### config.mk
export PLATFORM = ihp-sg13g2
export DESIGN_NAME = renode_apb3_completer
export DESIGN_NICKNAME = d
export VERILOG_FILES = /design/src/rtl/renode_apb3_completer.sv
export SDC_FILE = /design/constraint.sdc
export NUM_CORES = 1
export LEC_CHECK = 0
export BUFFER_PORTS_ARGS = -buffer_cell sg13g2_buf_1
export CAP_MARGIN = 10
export CELL_PAD_IN_SITES_DETAIL_PLACEMENT = 1
export CELL_PAD_IN_SITES_GLOBAL_PLACEMENT = 1
export CORE_MARGIN = 17
export CORE_UTILIZATION = 43
export DETAILED_ROUTE_END_ITERATION = 6
export GPL_TIMING_DRIVEN = 1
export PLACE_DENSITY_LB_ADDON = 0.1
export SETUP_SLACK_MARGIN = 0.15
export SLEW_MARGIN = 20
export SYNTH_ARGS = -nofsm -noshare
export SYNTH_HDL_FRONTEND = slang
export SYNTH_SLANG_ARGS = --single-unit
### constraint.sdc
create_clock -name pclk -period 2.8 [get_ports pclk]
set_input_delay 0.56 -clock pclk [delete_from_list [all_inputs] [get_ports pclk]]
set_output_delay 0.56 -clock pclk [all_outputs]
set_load 0.03 [all_outputs]
### src/rtl/renode_apb3_completer.sv
// renode_apb3_completer: APB3 completer turning each transfer into a one-shot back-end request/response.
// Define RENODE_APB3_COMPLETER_TIMEOUT_EN to fail transfers whose back-end stalls for TimeoutCycles.
module renode_apb3_completer #(
    parameter int AddressWidth  = 20,
    parameter int DataWidth     = 32,
    parameter int TimeoutCycles = 256
) (
    input  logic                    pclk,
    input  logic                    presetn,
    input  logic [AddressWidth-1:0] paddr,
    input  logic                    pselx,
    input  logic                    penable,
    input  logic                    pwrite,
    input  logic [DataWidth-1:0]    pwdata,
    output logic                    pready,
    output logic [DataWidth-1:0]    prdata,
    output logic                    pslverr,
    output logic                    req_valid,
    output logic                    req_write,
    output logic [AddressWidth-1:0] req_addr,
    output logic [DataWidth-1:0]    req_wdata,
    input  logic                    rsp_valid,
    input  logic [DataWidth-1:0]    rsp_rdata,
    input  logic                    rsp_error
);
    typedef enum logic [1:0] {S_IDLE, S_SETUP, S_WAIT, S_RESP} state_t;
    state_t state, state_next;
    logic [AddressWidth-1:0] addr_q;
    logic [DataWidth-1:0] wdata_q, rdata_q, rdata_next;
    logic write_q, err_q, err_next, capture, unaligned, timeout;
    assign capture   = pselx && !penable && (state == S_IDLE || state == S_RESP);
    assign unaligned = |(addr_q & AddressWidth'(DataWidth / 8 - 1));
`ifdef RENODE_APB3_COMPLETER_TIMEOUT_EN
    localparam int CW = $clog2(TimeoutCycles + 1);
    logic [CW-1:0] cnt;
    // Counts cycles since req_valid, so the limit is measured from the request pulse.
    always_ff @(posedge pclk or negedge presetn)
        if (!presetn) cnt <= '0;
        else cnt <= (state == S_SETUP || state == S_WAIT) ? cnt + 1'b1 : '0;
    assign timeout = cnt >= CW'(TimeoutCycles - 1);
`else
    logic unused_timeout;
    assign unused_timeout = TimeoutCycles > 0;
    assign timeout = 1'b0;
`endif
    always_comb begin
        state_next = state;
        err_next   = err_q;
        rdata_next = rdata_q;
        case (state)
            S_IDLE: state_next = capture ? S_SETUP : S_IDLE;
            S_SETUP, S_WAIT:
                if (state == S_SETUP && unaligned) begin
                    state_next = S_RESP;
                    err_next   = 1'b1;
                    rdata_next = '0;
                end else if (rsp_valid) begin
                    state_next = S_RESP;
                    err_next   = rsp_error;
                    rdata_next = (write_q || rsp_error) ? '0 : rsp_rdata;
                end else if (timeout) begin
                    state_next = S_RESP;
                    err_next   = 1'b1;
                    rdata_next = '0;
                end else begin
                    state_next = S_WAIT;
                end
            S_RESP: state_next = capture ? S_SETUP : S_IDLE;
            default: state_next = S_IDLE;
        endcase
    end
    always_ff @(posedge pclk or negedge presetn) begin
        if (!presetn) begin
            state   <= S_IDLE;
            addr_q  <= '0;
            write_q <= 1'b0;
            wdata_q <= '0;
            err_q   <= 1'b0;
            rdata_q <= '0;
        end else begin
            state   <= state_next;
            err_q   <= err_next;
            rdata_q <= rdata_next;
            if (capture) begin
                addr_q  <= paddr;
                write_q <= pwrite;
                wdata_q <= pwdata;
            end
        end
    end
    assign pready    = state == S_RESP;
    assign pslverr   = pready && err_q;
    assign prdata    = pready ? rdata_q : '0;
    assign req_valid = state == S_SETUP && !unaligned;
    assign req_write = write_q;
    assign req_addr  = addr_q;
    assign req_wdata = wdata_q;
endmodule

==> key figures, run 1 <==
Die
  • Core Rows: 35
  • Die ar.: 28,500 um^2
  • Ports: 179
  • Die Span Y: 169 um
  • Core area: 17,800 um^2
  • Initial cell density of the core: 0.440
  • Tapcells: 0
  • Die width: 169 um

Setup path
  • RR Endpoint: rdata_q[10]
  • WP data arrival: 1.44 ns
  • CP max-delay cell: dfrbpq_1
  • Crit path kind: flop to output pin
  • Setup crit start kind: flop
  • Highest fanout seen on the critical path: 8
  • Reg2Reg Setup Slack: 1.20 ns
  • Slowest stage delay, CP: 0.23 ns
  • FF-to-FF Start: state[1]
  • Crit-path cells: and2_1 -> buf_1 -> buf_1 -> and2_1 -> buf_1
  • CP endpoint kind: output pin
  • Worst path required time: 2.24 ns
  • Cells on worst reg2reg path: 7
  • Crit path top cell by count: buf_1

Timing
  • Tcrit/Tclk final: 0.715
  • Setup Skew: 0.00427 ns
  • Slew Limit Fails: 0
  • Unrepaired setup endpoints after global routing: false
  • Min Tclk post-route: 2.00 ns
  • Fmax: 500 MHz
  • Worst rel slew slack: 0.860
  • Max-fanout violation count: 1
  • Fin Setup TNS: 0 ns
  • Final Hold Fails: 0
  • Worst Tran Pin Value: 0.350 ns
  • Setup-violating endpoint count in the final report: 0

Logic synthesis
  • Mapped Area: 7820 um^2
  • Synth top cells by count: dfrbpq_1, mux2_1, and2_1
  • Area contributors post-synth: dfrbpq_1, mux2_1, a221oi_1
  • Synthesized area per cell: 21.7 um^2
  • Syn Nets: 452
  • Flop and latch count out of synthesis: 88
  • Most common cell in the synthesized netlist: dfrbpq_1
  • Ys flop type: dfrbpq_1
  • Cells after Synth: 361
  • Post-synth top area share: 0.552
  • Yosys top cell by area: dfrbpq_1
  • Yosys warning count: 1
  • Netlist cell types: 21
  • Post-synthesis sequential area ratio: 0.552

Global routing
  • GRT overflow: 0
  • Vias in the first global route: 3,786
  • Initial antenna violation count: 0
  • Total track usage: 0.0833
  • Global-route wire length before repair: 26,600 um
  • Largest net degree at the start of global routing: 17

Placed design
  • Port Buf Inserts: 178
  • DP HPWL: 14,300 um
  • Cell Area, Placed: 8990 um^2
  • Gpl congestion: 0.560

Clocking
  • CTS Buf Count: 17
  • Max Root-Sink Buffers: 2
  • CTS tree: done
  • Hold bufs inserted after CTS: 0
  • Clock sink count: 88
  • Root buffer cell: buf_4
  • Postcts setup bufs: 0
  • Reg clk slew, reported paths: 0.04 ns
  • Clock latency on the worst-skew pair: 0.33 ns
  • # resized after CTS: 0
  • H-tree depth: 4

Final layout
  • N_diodes: 0
  • Final Cell Area: 9420 um^2
  • P&R area growth vs syn: 20.6%
  • Post-layout net count: 674
  • Fill count: 1,195
  • Proportion of layout cells with a drive suffix above 1: 0.0357

Detailed routing
  • Pre-Repair DR Iteration Count: 4
  • Final WL: 17,600 um
  • Vias/cell: 5.69
  • Routed Antenna Nets: 0
  • DRC: 0
  • WL/cell: 29.9 um
  • Routed via count: 3,352
  • Initial detailed-routing violation count: 112

Power and ir drop
  • Internal power: 3.57 mW
  • Pleak: 518 nW
  • VDD IR max: 3.84 mV
  • Power density over cell area: 540 nW/um^2
  • Logic pwr share: 0.316
  • Register share of total power: 0.533
  • Switching share of power: 0.299
  • Clock share of power: 0.151
  • Net Switching: 1.52 mW

Hold path
  • Type of the worst min-delay path: flop to flop
  • WHS Endpoint: req_wdata[18]
  • Worst hold path depth: 1
  • Hold Path Origin: req_wdata[18]

Flow run
  • Max-cap violations: 0

Outcome
  • Failing checks: max-fanout violations
  • Status: complete, but fails checks
critical path, delay by kind of cell (launching register included):
kind          cells  cell delay (ns)
flops             1             0.23
buf+inv           3             0.54
simple gates      2             0.34
kinds of logic after synthesis:
logic type / after synthesis / share of synthesized area
flip-flops: 88 / 0.552
AND/OR/NAND/NOR: 80 / 0.110
buffers and inverters: 71 / 0.0968
AO/OA/AOI/OAI: 69 / 0.118
multiplexers: 53 / 0.123
registers in the layout (all words and copies together), names as in the netlist:
register,flops
err_q,1
rdata_q,32
req_addr,20
req_wdata,32
req_write,1
state,2
stage by stage:
| stage | power, mW | util | worst slack (ns) | instances | hold WS [ns] |
|---|---|---|---|---|---|
| after detailed placement | 4.37 | 0.506 | 1.01 | 564 | 0.308 |
| after CTS | 5.15 | 0.530 | 0.743 | 589 | 0.320 |
| after global placement | 4.33 | 0.506 | 1.05 | 564 | 0.307 |
| after global routing | 5.35 | 0.530 | 0.622 | 589 | 0.326 |
| final | 5.09 | 0.530 | 0.799 | 589 | 0.316 |
| after floorplan | 3.94 | - | 1.39 | 361 | 0.311 |
layout make-up:
cell class              instances  area (um^2)  area share
multi-input cells             202         2750       0.292
repair buffers                240         1740       0.185
clock buffers                  17          392      0.0416
inverters                      34          185      0.0196
clock inverters                 8         43.5     0.00462
flip-flops and latches         88         4310       0.457
per-layer routing:
metal   vias to the layer above  routed length [um]  global-route usage
Metal3                       21                7890               0.131
Metal4                        0                 111                   0
Metal2                     1542                9630               0.211
Metal5                        -                   0                   0
Metal1                     1789                   -                   -
how the worst max path moves through the flow:
stage	cells past startpoint	from	to
after global routing	5	state[1]	prdata[13]
final	5	state[1]	prdata[13]
after floorplan	4	state[1]	prdata[22]
after detailed placement	6	pselx	req_addr[19]
after CTS	5	state[1]	prdata[13]
after global placement	6	pselx	req_wdata[31]
power groups by stage:
stage	sequential (mW)	clock (mW)	combinational, mW
floorplan	3.04	0	0.906
global route	2.77	0.834	1.75
global placement	2.73	0	1.59
CTS	2.73	0.788	1.63
detailed placement	2.74	0	1.63
finish	2.71	0.768	1.61
cells in the final DEF, fill, tap and decap left out:
master,n
nor2_1,2
mux2_1,53
a221oi_1,32
nor2b_2,2
buf_8,16
a22oi_1,1
or2_1,2
inv_1,42
buf_1,239
o21ai_1,2
or3_1,1
dfrbpq_1,88
nand3_1,2
nand2b_1,2
and3_1,32
a21o_1,34
nor4_2,1
buf_2,1
and2_1,36
buf_4,1
Power figures use the tool's default switching activity.
==> inputs of run 2 (changes only) <==
--- a/config.mk
+++ b/config.mk
@@ -5,12 +5,13 @@
 export SDC_FILE = /design/constraint.sdc
 export NUM_CORES = 1
 export LEC_CHECK = 0
+export ABC_AREA = 1
 export BUFFER_PORTS_ARGS = -buffer_cell sg13g2_buf_1
 export CAP_MARGIN = 10
 export CELL_PAD_IN_SITES_DETAIL_PLACEMENT = 1
 export CELL_PAD_IN_SITES_GLOBAL_PLACEMENT = 1
 export CORE_MARGIN = 17
-export CORE_UTILIZATION = 43
+export CORE_UTILIZATION = 34
 export DETAILED_ROUTE_END_ITERATION = 6
 export GPL_TIMING_DRIVEN = 1
 export PLACE_DENSITY_LB_ADDON = 0.1
==> constraint.sdc (replaced) <==
create_clock -name pclk -period 1.7 [get_ports pclk]
set_input_delay 0.34 -clock pclk [delete_from_list [all_inputs] [get_ports pclk]]
set_output_delay 0.34 -clock pclk [all_outputs]
set_load 0.03 [all_outputs]
==> key figures, run 2 <==
Global routing
  • GRT overflow: 0
  • Largest net degree at the start of global routing: 17
  • Vias in the first global route: 4,282
  • Initial antenna violation count: 0
  • Global-route wire length before repair: 29,100 um
  • Total track usage: 0.0764

Logic synthesis
  • Mapped Area: 7580 um^2
  • Post-synthesis sequential area ratio: 0.569
  • Syn Nets: 587
  • Ys flop type: dfrbpq_1
  • Area contributors post-synth: dfrbpq_1, nand2_1, inv_1
  • Synth top cells by count: nand2_1, inv_1, dfrbpq_1
  • Synthesized area per cell: 15.3 um^2
  • Netlist cell types: 18
  • Most common cell in the synthesized netlist: nand2_1
  • Cells after Synth: 496
  • Post-synth top area share: 0.569
  • Flop and latch count out of synthesis: 88
  • Yosys top cell by area: dfrbpq_1
  • Yosys warning count: 1

Placed design
  • Port Buf Inserts: 178
  • Cell Area, Placed: 9020 um^2
  • Gpl congestion: 0.554
  • DP HPWL: 15,600 um

Detailed routing
  • WL/cell: 25.7 um
  • Initial detailed-routing violation count: 117
  • DRC: 0
  • Routed via count: 3,752
  • Pre-Repair DR Iteration Count: 4
  • Vias/cell: 5.13
  • Routed Antenna Nets: 0
  • Final WL: 18,800 um

Setup path
  • CP endpoint kind: output pin
  • Reg2Reg Setup Slack: 0.40 ns
  • Cells on worst reg2reg path: 8
  • CP startpoint: state[1]
  • Crit path kind: flop to output pin
  • Highest fanout seen on the critical path: 8
  • Worst setup endpoint: prdata[29]
  • FF-to-FF Start: state[1]
  • Setup crit start kind: flop
  • WP data arrival: 1.07 ns
  • RR Endpoint: req_wdata[18]
  • Worst path required time: 1.36 ns

Die
  • Core Rows: 38
  • Initial cell density of the core: 0.354
  • Core area: 21,400 um^2
  • Die ar.: 33,600 um^2
  • Tapcells: 0
  • Die width: 183 um
  • Die Span Y: 183 um
  • Ports: 179

Hold path
  • Type of the worst min-delay path: input pin to flop
  • Worst hold path depth: 3

Outcome
  • Status: complete, but fails checks
  • Failing checks: max-fanout violations

Flow run
  • Max-cap violations: 0

Final layout
  • P&R area growth vs syn: 29.6%
  • Post-layout util: 0.459
  • Final Cell Area: 9820 um^2
  • Most frequent cells in the layout: buf_1, nand2_1, inv_1
  • Most common cell after layout, fill and taps aside: buf_1
  • N_diodes: 0
  • Proportion of layout cells with a drive suffix above 1: 0.0369
  • Post-layout net count: 816

Clocking
  • Clock sink count: 88
  • CTS tree: done
  • Reg clk slew, reported paths: 0.03 ns
  • Postcts setup bufs: 0
  • # resized after CTS: 1
  • CTS Buf Count: 17
  • H-tree depth: 4
  • Hold bufs inserted after CTS: 0
  • Max Root-Sink Buffers: 2
  • Clock latency on the worst-skew pair: 0.30 ns
  • Root buffer cell: buf_8

Timing
  • Slew Limit Fails: 0
  • Final Hold Fails: 0
  • Fmax: 707 MHz
  • Worst rel slew slack: 0.890
  • Fin Setup TNS: 0 ns
  • Tcrit/Tclk final: 0.832
  • Setup-violating endpoint count in the final report: 0
  • WHS: 0.211 ns
  • Setup Skew: 0.0135 ns
  • Min Tclk post-route: 1.41 ns
  • Unrepaired setup endpoints after global routing: false
  • Max-fanout violation count: 1
  • Worst Tran Pin Value: 0.275 ns

Power and ir drop
  • Design Power: 9.23 mW
  • Pleak: 704 nW
  • VDD IR max: 11.5 mV
  • Power density over cell area: 940 nW/um^2
[run 2: cell count changes in the layout (fill, tap and decap cells not counted), moves of 34 or more]
cell,before,now
a21o_1,34,0
and2_1,36,0
inv_1,42,97
mux2_1,53,0
nand2_1,0,120
nor2b_1,0,35
o21ai_1,2,51
[run 2: critical path: stages (launching register included)]
cell and delay [ns]:
dfrbpq_1 0.21, nand2_2 0.16, buf_1 0.17, nor2b_1 0.08
buf_1 0.16
[run 2: how the worst min path moves through the flow]
stage | from | end | slack, ns
global route | pwdata[18] | req_wdata[18] | 0.18
detailed placement | rdata_q[13] | rdata_q[13] | 0.28
CTS | pwdata[16] | req_wdata[16] | 0.20
finish | pwdata[16] | req_wdata[16] | 0.21
global placement | rdata_q[10] | rdata_q[10] | 0.28
floorplan | rdata_q[0] | rdata_q[0] | 0.26
[run 2: cell type report]
type                    instances  area [um^2]
multi-input cells             282         2410
repair buffers                247         1820
flip-flops and latches         88         4310
clock inverters                 8         43.5
clock buffers                  17          749
fillers                      1548        11600
inverters                      89          484
[run 2: routing by layer]
| layer | GRT usage | wire length [um] | up-vias |
|---|---|---|---|
| Metal1 | - | - | 2084 |
| Metal2 | 0.190 | 10300 | 1654 |
| Metal3 | 0.123 | 8380 | 14 |
| Metal4 | 0 | 74 | 0 |
| Metal5 | 0 | 0 | - |
[run 2: where the power goes]
part,internal [mW],total (mW),switching [mW]
logic,0.855,2.66,1.80
clock network,1.42,2.08,0.658
registers,4.15,4.49,0.338
[run 2: logic make-up after synthesis]
family / synth area share
xor+xnor: 0.00192
compound gates: 0.0635
buf+inv: 0.114
simple gates: 0.252
flops: 0.569
[run 2: stage by stage]
| stage | instances | worst slack, ns |
|---|---|---|
| floorplan | 496 | 0.647 |
| global placement | 705 | 0.412 |
| detailed placement | 706 | 0.285 |
| CTS | 731 | 0.236 |
| global route | 731 | 0.154 |
| finish | 731 | 0.285 |
